### config.mk
export PLATFORM = asap7
export DESIGN_NAME = sar_sequencer
export DESIGN_NICKNAME = d
export VERILOG_FILES = /design/src/rtl/sar_pkg.sv /design/src/rtl/sar_timer.sv /design/src/rtl/sar_sequencer.sv
export SDC_FILE = /design/constraint.sdc
export NUM_CORES = 1
export LEC_CHECK = 0
export ABC_AREA = 1
export BUFFER_PORTS_ARGS = -buffer_cell BUFx4_ASAP7_75t_R
export CAP_MARGIN = 20
export CORE_MARGIN = 2
export CORE_UTILIZATION = 53
export CORNER = TC
export DETAILED_ROUTE_END_ITERATION = 8
export PLACE_DENSITY = 0.8
export SYNTH_ARGS = -nofsm -noshare
export SYNTH_HDL_FRONTEND = slang
export SYNTH_SLANG_ARGS = --single-unit
### constraint.sdc
# times in ps, capacitances in fF
create_clock -name clk -period 380 [get_ports clk]
set_clock_uncertainty 10 [all_clocks]
set_input_delay 38 -clock clk [delete_from_list [all_inputs] [get_ports clk]]
set_output_delay 38 -clock clk [all_outputs]
set_load 1 [all_outputs]
### src/rtl/sar_pkg.sv
// sar_pkg: shared state encoding and counter-width helpers for the SAR sequencer
package sar_pkg;
  typedef enum logic [2:0] {IDLE, SAMPLE, TRIG, WAIT, DONE} state_t;
  function automatic int cnt_w(input int n);
    return (n > 1) ? $clog2(n) : 1;
  endfunction
  localparam int SAMPLE_W = cnt_w(4);
  localparam int TIMEOUT_W = cnt_w(8);
  localparam int BIT_W = cnt_w(16);
endpackage

### src/rtl/sar_timer.sv
// sar_timer: loadable down-counter shared by the sample phase and the comparator timeout
module sar_timer #(
  parameter int W = 3
) (
  input  logic         clk,
  input  logic         rst,
  input  logic         load,
  input  logic [W-1:0] load_val,
  output logic         expired
);
  logic [W-1:0] cnt;
  always_ff @(posedge clk)
    if (rst) cnt <= '0;
    else if (load) cnt <= load_val;
    else if (cnt != '0) cnt <= cnt - 1'b1;
  assign expired = cnt == '0;
endmodule

### src/rtl/sar_sequencer.sv
// sar_sequencer: successive-approximation controller driving the capacitor DAC and comparator
module sar_sequencer #(
  parameter int Ndac     = 16,
  parameter int Nsample  = 4,
  parameter int Ntimeout = 8
) (
  input  logic            clk,
  input  logic            rst,
  input  logic            start,
  input  logic            cfg_diffcaps,
  input  logic            comp_out,
  input  logic            comp_valid,
  output logic            sample,
  output logic            comp_trig,
  output logic [Ndac-1:0] dac_state,
  output logic            dac_diffcaps,
  output logic            busy,
  output logic            done,
  output logic [Ndac-1:0] result,
  output logic            timeout_err
);
  import sar_pkg::*;
  localparam int TW = cnt_w(Nsample > Ntimeout ? Nsample : Ntimeout);
  localparam int KW = cnt_w(Ndac);
  state_t state, state_n;
  logic [KW-1:0] k;
  logic [Ndac-1:0] dac_n;
  logic expired, accept, decide, timed_out;
  assign accept = state == IDLE && start;
  assign decide = state == WAIT && (comp_valid || expired);
  assign timed_out = state == WAIT && expired && !comp_valid;
  // the timer is reloaded at the start of each sample phase and on every comparator fire
  sar_timer #(.W(TW)) u_timer (
    .clk(clk),
    .rst(rst),
    .load(accept || state == TRIG),
    .load_val(state == TRIG ? TW'(Ntimeout - 1) : TW'(Nsample - 1)),
    .expired(expired)
  );
  always_comb begin
    state_n = state;
    unique case (state)
      IDLE:    if (start) state_n = SAMPLE;
      SAMPLE:  if (expired) state_n = TRIG;
      TRIG:    state_n = WAIT;
      WAIT:    if (decide) state_n = (k == '0) ? DONE : TRIG;
      DONE:    state_n = IDLE;
      default: state_n = IDLE;
    endcase
  end
  always_comb begin
    dac_n = dac_state;
    if (accept) dac_n = '0;
    else if (state == SAMPLE && expired) dac_n[Ndac-1] = 1'b1;
    else if (decide) begin
      dac_n[k] = comp_valid & comp_out;
      if (k != '0) dac_n[k - 1'b1] = 1'b1;
    end
  end
  always_ff @(posedge clk) begin
    if (rst) begin
      state        <= IDLE;
      k            <= '0;
      dac_state    <= '0;
      dac_diffcaps <= 1'b0;
      timeout_err  <= 1'b0;
      result       <= '0;
    end else begin
      state     <= state_n;
      dac_state <= dac_n;
      if (accept) dac_diffcaps <= cfg_diffcaps;
      if (accept) timeout_err <= 1'b0;
      else if (timed_out) timeout_err <= 1'b1;
      if (state == SAMPLE) k <= KW'(Ndac - 1);
      else if (decide && k != '0) k <= k - 1'b1;
      // capture the final code on entry to DONE so result is valid alongside done
      if (decide && k == '0) result <= dac_n;
    end
  end
  assign sample = state == SAMPLE;
  assign comp_trig = state == TRIG;
  assign busy = state == SAMPLE || state == TRIG || state == WAIT;
  assign done = state == DONE;
endmodule

Yosys cells after proc, flatten, opt, wreduce, memory -nomap -nowiden. Index checks and enable logic that the tools add are counted.

Flip-flop bits (word level): 44. Bits of input ports: 6. Output and inout bits: 38. Word-level logic and storage cells: 65.

Add/subtract/negate cells: 2. Order comparisons: 4. Eq/ne operators: 7. Muxes and demuxes: 20. Bitwise operators: 2. Reduce and logical (&&, ||, !) cells: 23.

Operators by type and width (number): $mux 16 (3); $mux 3 (7); $bwmux 16 (1); $or 16x16->16 (1); $mux 15 (1); $pmux 3 s4 (1); $lt 4x5->1 const B (2); $logic_and 1x1->1 (9); $demux 1 s4 (2); $ge 4x1->1 const B (2); $mux 4 (2); $eq 3x2->1 const B (2); $logic_not 3->1 (2); $logic_not 4->1 (1); $logic_or 1x1->1 (4); $ne 2x2->1 const B (2); $reduce_bool 2->1 (2); $reduce_bool 4->1 (1); $sub 4x1->4 const B (1); $eq 3x1->1 const B (1); $eq 3x3->1 const B (1); $mux 1 (3); $reduce_and 3->1 (1); $reduce_bool 3->1 (1); other kinds (5) (5).

Depth between registers and ports, before layout. Gate-level depths: netlist of run 1.

Depth in word-level cells: 10. Mapped depth: 10. Gate-level depth less buffers: 7.

Cells and area by module. A second synthesis of run 1 with hierarchy kept.

Cells, all modules: 321. Area, all modules: 37.937 µm².

By module, submodules not included: sar_sequencer (instances 1, cells each 303, area each 35.561 µm², sequential area each 11.956 µm²); sar_timer (instances 1, cells each 18, area each 2.377 µm², sequential area each 0.875 µm²).

Worst setup path after synthesis of run 1. No wires, ideal clock.

Path type: reg-to-reg. From: register k[3]. To: register result[12]. Library setup time: 21.5 ps. Arrival time: 246.9 ps. Data required time: 348.5 ps. Path slack: 101.6 ps. Cell stages (with the launch flop): 9. Path buffers: 2. Clock period less this slack: 278.4 ps. Path through: DFFHQNx1 NAND2x1 NOR2x1 AND3x1 BUFx6f NOR2x2 BUFx12f NAND2x2 OAI21x1.

Cells in the longest elaborated chain, start to end: 10. Elaborated cells between the ends (all ways): 20. Classes of those cells: add/sub: 1; order compare: 4; mux: 9; bitwise: 1; reduce/logical: 5.

RTL lines: start, declared (RTL line sar_sequencer.sv:26) `logic [KW-1:0] k;`; start signal, assigned (RTL line sar_sequencer.sv:74) `if (state == SAMPLE) k <= KW'(Ndac - 1);`; start signal, assigned (RTL line sar_sequencer.sv:75) `else if (decide && k != '0) k <= k - 1'b1;`; $sub 4x1->4 (tied with other cells) (RTL line sar_sequencer.sv:57) `if (k != '0) dac_n[k - 1'b1] = 1'b1;`; $lt 4x5->1 (not written as such) (tied with other cells) (RTL line sar_sequencer.sv:57); $logic_and 1x1->1 (not written as such) / $mux 1 (equally long branches) (RTL line sar_sequencer.sv:57, sar_sequencer.sv:56); $mux 1 (not written as such) / $demux 1 s4 (equally long branches) (RTL line sar_sequencer.sv:57, sar_sequencer.sv:56); $demux 1 s4 / $bwmux 16 (equally long branches) (RTL line sar_sequencer.sv:57, sar_sequencer.sv:56); $or 16x16->16 (no line); $mux 16 (RTL line sar_sequencer.sv:57); $mux 16 (RTL line sar_sequencer.sv:55) `else if (decide) begin`; $mux 15 (RTL line sar_sequencer.sv:54) `else if (state == SAMPLE && expired) dac_n[Ndac-1] = 1'b1;`; $mux 16 (RTL line sar_sequencer.sv:53) `if (accept) dac_n = '0;`; end signal, assigned (RTL line sar_sequencer.sv:77) `if (decide && k == '0) result <= dac_n;`; end, declared (RTL line sar_sequencer.sv:19) `output logic [Ndac-1:0] result,`.

Several ways; a longest one is shown, not always the timed one. A chain may end at the register's enable or synchronous reset.

Worst setup path after layout of run 1.
From: register k[0]. To: register result[5].

Same word-level chain as after synthesis.

==> results.md, run 1 <==
* Status: completed
* Critical Path RT at 410 ps
* Drt total wl at 660 µm
* CTS tree: done
* Setup TNS at 0 ps
* Post-route minimum period at 322.0 ps
* Count of final setup violators at 0
* Commonest cells post-synth: 52 x INVx1, 44 x DFFHQNx1, 40 x NOR2x1
* Reg2Reg Setup Slack at 58 ps
* Arr. time, crit path at 352 ps
* Least-Margin Pin Slew at 144.6 ps
* Mapped Avg Cell Area at 0.1220 µm²
* Vias in the first global route at 2,306
* LEAKAGE at 0.04157 µW
* Vias after detailed routing at 2,476
* R2R depth at 6
* Max Slew Vio Count at 0
* Post-Syn Area at 36.86 µm²
* NetSw at 99.77 µW
* Worst VDD drop at 0.002004 V
* Post-synthesis async set-or-reset flop share at 0%
* H-tree levels at 2
* Initial core utilization at 55.08%
* Worst r2r dst: result[5]
* Die X at 12.34 µm
* Worst setup SP type: flip-flop
* Pin count of the biggest net entering global routing at 17
* Routed length per instance at 1.622 µm
* Hold Path Origin: rst
* IO Port Bufs at 43
* Row count at 30
* CTS Hold Bufs at 1
* Top-count cell post-synth: INVx1
* GRT Util Overall at 5.503%
* Hold worst-path end: k[3]
* Worst-path clk slew at 40 ps
* CTS Sinks at 44
* Clock buffer depth at 2
* Max-Cap Viols at 0
* Switching part of the total at 33.74%
* DP Wirelength at 524.6 µm
* Core ar. at 66.92 µm²
* CP endpoint kind: flip-flop
* Ranking of synthesized cells by area: DFFHQNx1 35%, AOI21x1 11%, NOR2x1 9.5%
* Top FF cell, synth: DFFHQNx1
* Post-synthesis register bit count at 44
* Worst hold stages at 4
* Fmax at 3105 MHz
* Fill cell total of the finished layout at 378
* Sequential share of power at 51.7%
* IO Count at 44
* Post-cts resize count at 0
* Synth unique cells at 24
* Skew-Pair Late Insertion Delay at 56 ps
* Combinational cell fraction of total power at 25.4%
* Diodes inserted at 0
* Post-Synthesis Cells at 302
* Synth top area share at 34.81%
* Top cell type by total area after synthesis: DFFHQNx1
* Share of layout cells above drive strength 1 at 28.82%
* Syn nets at 308
* Internal power at 195.9 µW
* Worst-path fanout max at 16
* RSZ-0062 raised after global routing: no
* Die area at 152.3 µm²
* CTS Buf Count at 5
* Tcrit/Tclk final at 84.75%
* Final Hold Vio Count at 0
* Crit path kind: reg -> reg
* Synth-to-Final Area Change at 16.26%
* Final Util at 64.03%
* Slew margin rel. at 54.81%
* Final #Nets at 352
* Total setup buffers inserted after CTS at 0
* Pre-antenna DRT Iters at 3
* Drc violations at 0
* Detail Route Antenna Nets at 0
* Routability cong. at 0.5350
* Global route total overflow at 0
* Reg-to-reg startpoint: k[0]
* Avg Vias per Cell at 6.084
* Clock network power share at 22.9%
* Die Y at 12.34 µm
* Global-route wire length before repair at 1.093 mm
* Sequential area share after synthesis at 34.81%
* Hold Path Class: in -> reg
* Initial DRC Count at 34
* Power Density at 6900 nW/µm²
* Yosys warns at 1
* Root buf cell: BUFx2
==> routing by layer <==
metal / up-vias / GRT usage [%] / wire length [µm]
M1: 1038 / - / -
M2: 1310 / 12.28 / 277
M3: 102 / 10.66 / 302
M4: 26 / 2.499 / 60
M5: 0 / 1.348 / 20
M6: 0 / 0 / 0
M7: - / 0 / 0
==> layout make-up <==
cell class	instances	area, µm²	area share (%)
timing repair buffer	51	5.176	12.08
tap	60	1.750	4.083
sequential	44	12.83	29.94
inverter	54	2.391	5.580
clock buffer	7	0.5978	1.395
multi-input combinational	190	20.03	46.75
clock inverter	1	0.07290	0.1701
==> power groups by stage <==
stage | registers (µW) | logic [µW] | clock network, µW
after global routing | 153 | 79.1 | 72.9
after CTS | 153 | 75.3 | 68.7
after floorplan | 156 | 69.5 | 0
final | 153 | 75.2 | 67.7
after detailed placement | 159 | 74.8 | 0
after global placement | 159 | 74.2 | 0
==> sequential cells by signal, summed over array words and instances, names as in the netlist <==
register and cells:
state 3, dac_state 16, dac_diffcaps 1, k 4
timeout_err 1, u_timer.cnt 3, result 16
==> stage by stage <==
step | setup slack [ps] | power [µW] | instance area (µm²) | instances | hold WS, ps
finish | 57.96 | 295.7 | 42.85 | 407 | 20.20
global route | 48.93 | 305.2 | 42.85 | 407 | 15.85
CTS | 61.52 | 296.8 | 42.78 | 406 | 2.227
detailed placement | 68.09 | 234.0 | 42.03 | 397 | 55.57
global placement | 75.21 | 233.1 | 41.89 | 396 | 55.38
floorplan | 101.6 | 226.0 | 36.86 | 302 | 51.45
==> worst max-delay path, cell delays in order, from the launching register on <==
cell and delay, ps:
DFFHQNx1 84, NAND2x2 38, NOR2x1 30, AND3x1 32
NOR2x2 68, NAND2x1 26, OAI21x1 12
==> worst max-delay path by stage <==
stage / startpoint / to / slack (ps) / cells past startpoint
detailed placement: k[0] / result[0] / 68 / 6
finish: k[0] / result[5] / 58 / 6
global placement: k[0] / result[4] / 75 / 6
CTS: k[0] / result[2] / 62 / 6
global route: k[0] / result[5] / 49 / 6
floorplan: k[3] / result[12] / 102 / 8
==> cell families (layout without fill, tap and decap cells) <==
kind of cell	after synthesis	in the layout	synth area share [%]
AND/OR/NAND/NOR	95	95	25.00
buffers and inverters	68	113	10.84
flip-flops	44	44	34.81
AO/OA/AOI/OAI	94	94	28.92
XOR/XNOR	1	1	0.4351
==> cell usage in the layout (no fill, tap or decap), types with 6 or more instances in the layout <==
| cell type | count |
|---|---|
| INVx1 | 52 |
| DFFHQNx1 | 44 |
| BUFx4 | 43 |
| NOR2x1 | 40 |
| AOI21x1 | 35 |
| OAI21x1 | 30 |
| NAND2x1 | 26 |
| OA21x2 | 16 |
| NAND2x2 | 12 |
| AND3x1 | 9 |
| BUFx2 | 7 |
| AO21x1 | 6 |
Note: power is estimated with default switching activity, not from simulation.
==> run 2: changes to the inputs <==
--- a/config.mk
+++ b/config.mk
@@ -9,10 +9,10 @@
 export BUFFER_PORTS_ARGS = -buffer_cell BUFx4_ASAP7_75t_R
 export CAP_MARGIN = 20
 export CORE_MARGIN = 2
-export CORE_UTILIZATION = 53
+export CORE_UTILIZATION = 52
 export CORNER = TC
 export DETAILED_ROUTE_END_ITERATION = 8
-export PLACE_DENSITY = 0.8
+export PLACE_DENSITY = 0.82
 export SYNTH_ARGS = -nofsm -noshare
 export SYNTH_HDL_FRONTEND = slang
 export SYNTH_SLANG_ARGS = --single-unit
==> constraint.sdc (replaced) <==
# times in ps, capacitances in fF
create_clock -name clk -period 260 [get_ports clk]
set_clock_uncertainty 10 [all_clocks]
set_input_delay 26 -clock clk [delete_from_list [all_inputs] [get_ports clk]]
set_output_delay 26 -clock clk [all_outputs]
set_load 1 [all_outputs]
==> results.md, run 2 (same netlist as run 1, synthesis figures left out) <==
* Status: completed
* DRT M2 WL at 281 µm (+1.4%)
* CTS Sinks at 44 (unchanged)
* Tot Pwr at 469.1 µW (+59%)
* Drt total wl at 715 µm (+8.3%)
* Tcrit/Tclk final at 98.66%
* Post-route minimum period at 256.5 ps
* Diodes inserted at 0 (unchanged)
* Avg Vias per Cell at 6.122 (+0.63%)
* Combinational cell fraction of total power at 32.6% (+7.2 points)
* Final Hold Vio Count at 0 (unchanged)
* Die X at 12.42 µm (+0.65%)
* Initial DRC Count at 52 (+53%)
* Count of final setup violators at 0 (unchanged)
* IO Count at 44 (unchanged)
* Pre-antenna DRT Iters at 3 (unchanged)
* Crit path cell chain: BUFx3 -> NAND2x2 -> BUFx6f -> NOR2x2 -> BUFx6f
* Initial core utilization at 54.72% (-0.36 points)
* Worst hold stages at 4 (unchanged)
* DP Wirelength at 559.4 µm (+6.6%)
* IO Port Bufs at 43 (unchanged)
* CP delay by family, top: buffers and inverters
* Buffers & Inverters on Critical Path at 3 (+3)
* Hold Path Class: in -> reg
* Root buf cell: BUFx2
* RSZ-0062 raised after global routing: yes
* Arr. time, crit path at 221 ps (-132 ps)
* CTS Buf Count at 5 (unchanged)
* Max-Cap Viols at 0 (unchanged)
* Clock buffer depth at 2 (unchanged)
* CP endpoint kind: output pin
* Vias in the first global route at 2,464 (+6.9%)
* WL M3 at 334 µm (+11%)
* Synth-to-Final Area Change at 25.32%
* Crit path kind: reg -> out
* Routability cong. at 0.5299 (-0.95%)
* H-tree levels at 2 (unchanged)
* Internal power at 313.1 µW (+60%)
* Final Util at 68.57% (+4.5 points)
* Worst VDD drop at 0.002917 V (+46%)
* Global-route wire length before repair at 1.153 mm (+5.5%)
* Skew-Pair Late Insertion Delay at 56 ps (about the same)
* CP dominant cell by count: BUFx6f
* Hold worst-path end: dac_state[1]
* Pin count of the biggest net entering global routing at 17 (unchanged)
* Fmax at 3898 MHz
* Power Density at 10,160 nW/µm² (+47%)
* Worst r2r dst: dac_state[9]
* Slew margin rel. at 77.31% (+22 points)
* Clock network power share at 20.6% (-2.3 points)
* Reg-to-reg startpoint: k[0]
* Top flop regs: dac_state: 16 flops, result: 16 flops, k: 4 flops
* Sequential share of power at 46.7% (-5.0 points)
* R2R depth at 7 (+1)
* Least-Margin Pin Slew at 72.62 ps (-71.97 ps)
* Hold Path Origin: rst
* DR WL M4 at 74 µm (+23%)
* Reg2Reg Setup Slack at 6 ps (-51 ps)
* Detail Route Antenna Nets at 0 (unchanged)
* Placed insts at 415 (+4.5%)
* Global route total overflow at 0 (unchanged)
* Core ar. at 67.36 µm² (+0.65%)
* GRT Util Overall at 5.746% (+0.24 points)
* Max Slew Vio Count at 0 (unchanged)
* Worst setup SP type: flip-flop
* Critical Path RT at 224 ps (-186 ps)
* Fin cells at 434 (+6.6%)
* Worst-path clk slew at 40 ps (about the same)
* Die area at 154.2 µm² (+1.3%)
* Max incr delay on CP at 69 ps (-15 ps)
* Row count at 30 (unchanged)
* Commonest cells after routing, fill and taps aside: 47 x INVx1, 42 x DFFHQNx1, 40 x BUFx4
* Share of layout cells above drive strength 1 at 38.24% (+9.4 points)
* Worst-path fanout max at 4 (-12)
* Commonest non-fill, non-tap cell in the layout: INVx1
* Vias after detailed routing at 2,657 (+7.3%)
* NetSw at 156.0 µW (+56%)
* Drc violations at 0 (unchanged)
* Final #Nets at 379 (+7.7%)
* CP max stage cell: DFFHQNx1
* LEAKAGE at 0.04712 µW (+13%)
* Routed length per instance at 1.647 µm (+1.6%)
* CTS tree: done
* Switching part of the total at 33.25% (-0.49 points)
* Die Y at 12.42 µm (+0.65%)
* Hold slack at 14.72 ps (-5.474 ps)
[run 2: cell types whose count changed in the layout (fill, tap and decap cells not counted), sizes merged]
cell	delta
INV	-1
BUF	+28
[run 2: worst max-delay path by stage]
| stage | from | end | slack, ps | depth (start not counted) |
|---|---|---|---|---|
| final | state[0] | comp_trig | 3 | 5 |
| after global placement | state[0] | dac_state[3] | 4 | 7 |
| after global routing | state[0] | comp_trig | -9 | 5 |
| after CTS | state[1] | busy | -0.9 | 4 |
| after floorplan | k[3] | result[12] | -16 | 8 |
| after detailed placement | state[1] | result[3] | -2 | 7 |
[run 2: final cells by class]
class | instances | area, µm²
multi-input combinational | 190 | 20.53
sequential | 44 | 12.86
inverter | 54 | 2.464
fill | 354 | 21.17
tap | 60 | 1.750
timing repair buffer | 78 | 7.961
clock buffer | 8 | 0.6269
[run 2: timing repair]
action | in CTS | in global routing
endpoints found under the setup margin | 22 | 34
hold buffers | 2 | 0
resized for setup | 8 | 18
pin swaps | 0 | 9
setup buffers | 2 | 7
hold endpoints to repair | 3 | 0
[run 2: metrics by stage]
stage | area (µm²) | TNS (ps) | setup slack [ps]
final | 46.19 | 0 | 3.486
after global routing | 46.19 | -27.69 | -8.534
after CTS | 44.99 | -1.882 | -0.8563
after detailed placement | 43.78 | -3.936 | -1.578
after global placement | 43.78 | 0 | 3.737
after floorplan | 36.92 | -189.0 | -16.18
[run 2: per-layer routing]
metal | share of wire, % | GRT usage (%) | vias to the layer above
M1 | - | - | 1092
M2 | 39 | 12.83 | 1412
M3 | 47 | 11.10 | 123
M4 | 10 | 2.459 | 30
M5 | 3.5 | 1.609 | 0
M6 | 0 | 0 | 0
M7 | 0 | 0 | -
[run 2: power groups by stage]
stage / Sequential [µW] / Combinational, µW / Clock, µW
2_1_floorplan: 229 / 102 / 0
3_3_place_gp: 228 / 134 / 0
3_5_place_dp: 228 / 135 / 0
4_1_cts: 219 / 140 / 98.1
5_1_grt: 220 / 160 / 104
6_report: 219 / 153 / 96.8
[run 2: worst reg2reg max path, delay by kind of cell, from the launching register on]
| kind | cells | stage delay [ps] |
|---|---|---|
| DFF | 1 | 83 |
| and+or+nand+nor | 5 | 108 |
| buffers and inverters | 1 | 29 |
| AOI/OAI and AO/OA | 1 | 21 |
==> run 3: changes to the inputs <==
--- a/config.mk
+++ b/config.mk
@@ -6,7 +6,7 @@
 export NUM_CORES = 1
 export LEC_CHECK = 0
 export ABC_AREA = 1
-export BUFFER_PORTS_ARGS = -buffer_cell BUFx4_ASAP7_75t_R
+export BUFFER_PORTS_ARGS = -buffer_cell BUFx3_ASAP7_75t_R
 export CAP_MARGIN = 20
 export CORE_MARGIN = 2
 export CORE_UTILIZATION = 52
==> results.md, run 3 (same netlist as run 1, synthesis figures left out) <==
* Status: completed
* Switching part of the total at 33.37% (+0.12 points)
* Hold slack at 8.280 ps (-6.443 ps)
* Fmax at 3906 MHz (+0.20%)
* Routability cong. at 0.5308 (+0.17%)
* R2R depth at 8 (+1)
* Tcrit/Tclk final at 98.47% (-0.19 points)
* Detail Route Antenna Nets at 0 (unchanged)
* Clock network power share at 22.6% (+2.0 points)
* Initial DRC Count at 31 (-40%)
* Worst hold stages at 3 (-1)
* Tot Pwr at 469.3 µW (about the same)
* Final worst setup slack at 3.990 ps (+0.5040 ps)
* Slew margin rel. at 78.33% (+1.0 points)
* Share of layout cells above drive strength 1 at 37.30% (-0.94 points)
* Worst-path fanout max at 4 (unchanged)
* Core ar. at 67.36 µm² (unchanged)
* Max-Cap Viols at 0 (unchanged)
* Count of final setup violators at 0 (unchanged)
* Global route total overflow at 0 (unchanged)
* Pin count of the biggest net entering global routing at 22 (+5)
* CTS Buf Count at 5 (unchanged)
* Place WS at -3.402 ps (-1.824 ps)
* Diodes inserted at 0 (unchanged)
* IO Count at 44 (unchanged)
* Hold Path Class: in -> reg
* Least-Margin Pin Slew at 69.33 ps (-3.290 ps)
* Pre-antenna DRT Iters at 3 (unchanged)
* Worst-path clk slew at 39 ps (about the same)
* Drc violations at 0 (unchanged)
* Reg2Reg Setup Slack at 6 ps (about the same)
* Die X at 12.42 µm (unchanged)
* IO Port Bufs at 43 (unchanged)
* Routed length per instance at 1.642 µm (-0.34%)
* Power Density at 10,360 nW/µm² (+2.0%)
* Global-route wire length before repair at 1.145 mm (-0.69%)
* Clock buffer depth at 2 (unchanged)
* Final #Nets at 375 (-1.1%)
* Critical Path RT at 224 ps (about the same)
* Crit path kind: reg -> out
* CTS tree: done
* NetSw at 156.6 µW (+0.41%)
* Post-route minimum period at 256.0 ps (-0.5040 ps)
* Avg Vias per Cell at 6.026 (-1.6%)
* Commonest cells after routing, fill and taps aside: 67 x BUFx3, 48 x INVx1, 43 x DFFHQNx1
* Max Slew Vio Count at 0 (unchanged)
* RSZ-0062 raised after global routing: yes
* Top flop regs: dac_state: 16 flops, result: 16 flops, k: 4 flops
* Internal power at 312.7 µW (-0.13%)
* Vias after detailed routing at 2,591 (-2.5%)
* Die Y at 12.42 µm (unchanged)
* Sequential share of power at 46.7% (about the same)
* Row count at 30 (unchanged)
* Skew-Pair Late Insertion Delay at 55 ps (about the same)
* Worst VDD drop at 0.002946 V (+1.0%)
* GRT Util Overall at 5.688% (-0.058 points)
* Vias in the first global route at 2,538 (+3.0%)
* Worst setup SP type: flip-flop
* CP endpoint kind: output pin
* Commonest non-fill, non-tap cell in the layout: BUFx3
* Drt total wl at 706 µm (-1.3%)
* Root buf cell: BUFx2
* H-tree levels at 2 (unchanged)
* DP Wirelength at 549.8 µm (-1.7%)
* Synth-to-Final Area Change at 22.90%
* Arr. time, crit path at 220 ps (about the same)
* Combinational cell fraction of total power at 30.6% (-2.0 points)
* Die area at 154.2 µm² (unchanged)
* Initial core utilization at 54.72% (unchanged)
* LEAKAGE at 0.04537 µW (-3.7%)
* Final Hold Vio Count at 0 (unchanged)
* CTS Sinks at 44 (unchanged)
## run 3: power groups by stage
stage / clock network, µW / logic [µW] / registers, µW
5_1_grt: 112 / 151 / 220
4_1_cts: 107 / 134 / 219
6_report: 106 / 144 / 219
2_1_floorplan: 0 / 102 / 229
3_5_place_dp: 0 / 131 / 228
3_3_place_gp: 0 / 131 / 228
## run 3: area by class of cell
cell class / count / area (µm²)
timing repair buffer: 74 / 6.911
fill: 356 / 22.06
inverter: 54 / 2.449
clock inverter: 1 / 0.07290
clock buffer: 7 / 0.6415
multi-input combinational: 190 / 20.63
sequential: 44 / 12.85
tap: 60 / 1.750
## run 3: worst max-delay path: stages, from the launching register on
cell,delay [ps]
DFFHQNx1,70
BUFx3,32
NAND2x2,13
BUFx3,21
NOR2x2,10
BUFx3,19
## run 3: worst paths after layout
check,from,end
worst max-delay path,state[0],comp_trig
worst min-delay path,cfg_diffcaps,dac_diffcaps
worst max register to register,state[1],result[3]
worst min register to register,result[7],result[7]
## run 3: routing by layer
metal / up-vias / global-route usage, % / routed length, µm
M7: - / 0 / 0
M6: 0 / 0 / 0
M5: 0 / 1.207 / 20
M4: 28 / 2.459 / 74
M3: 118 / 11.41 / 342
M2: 1361 / 12.49 / 268
M1: 1084 / - / -
## run 3: through the flow
| step | utilization (%) | TNS, ps | area, µm² | instances |
|---|---|---|---|---|
| floorplan | - | -189.0 | 36.92 | 302 |
| global placement | 63.85 | 0 | 43.01 | 414 |
| detailed placement | 63.85 | -29.92 | 43.01 | 414 |
| CTS | 65.56 | -0.1522 | 44.16 | 426 |
| global route | 67.25 | -7.652 | 45.30 | 430 |
| finish | 67.25 | 0 | 45.30 | 430 |
## run 3: what timing repair did
action                                 4_1_cts  5_1_grt
gates resized for setup                      4       17
endpoints found under the hold margin        3        0
setup buffers                                2        4
pin swaps                                    0        5
hold buffers                                 2        0
setup endpoints to repair                   30       32
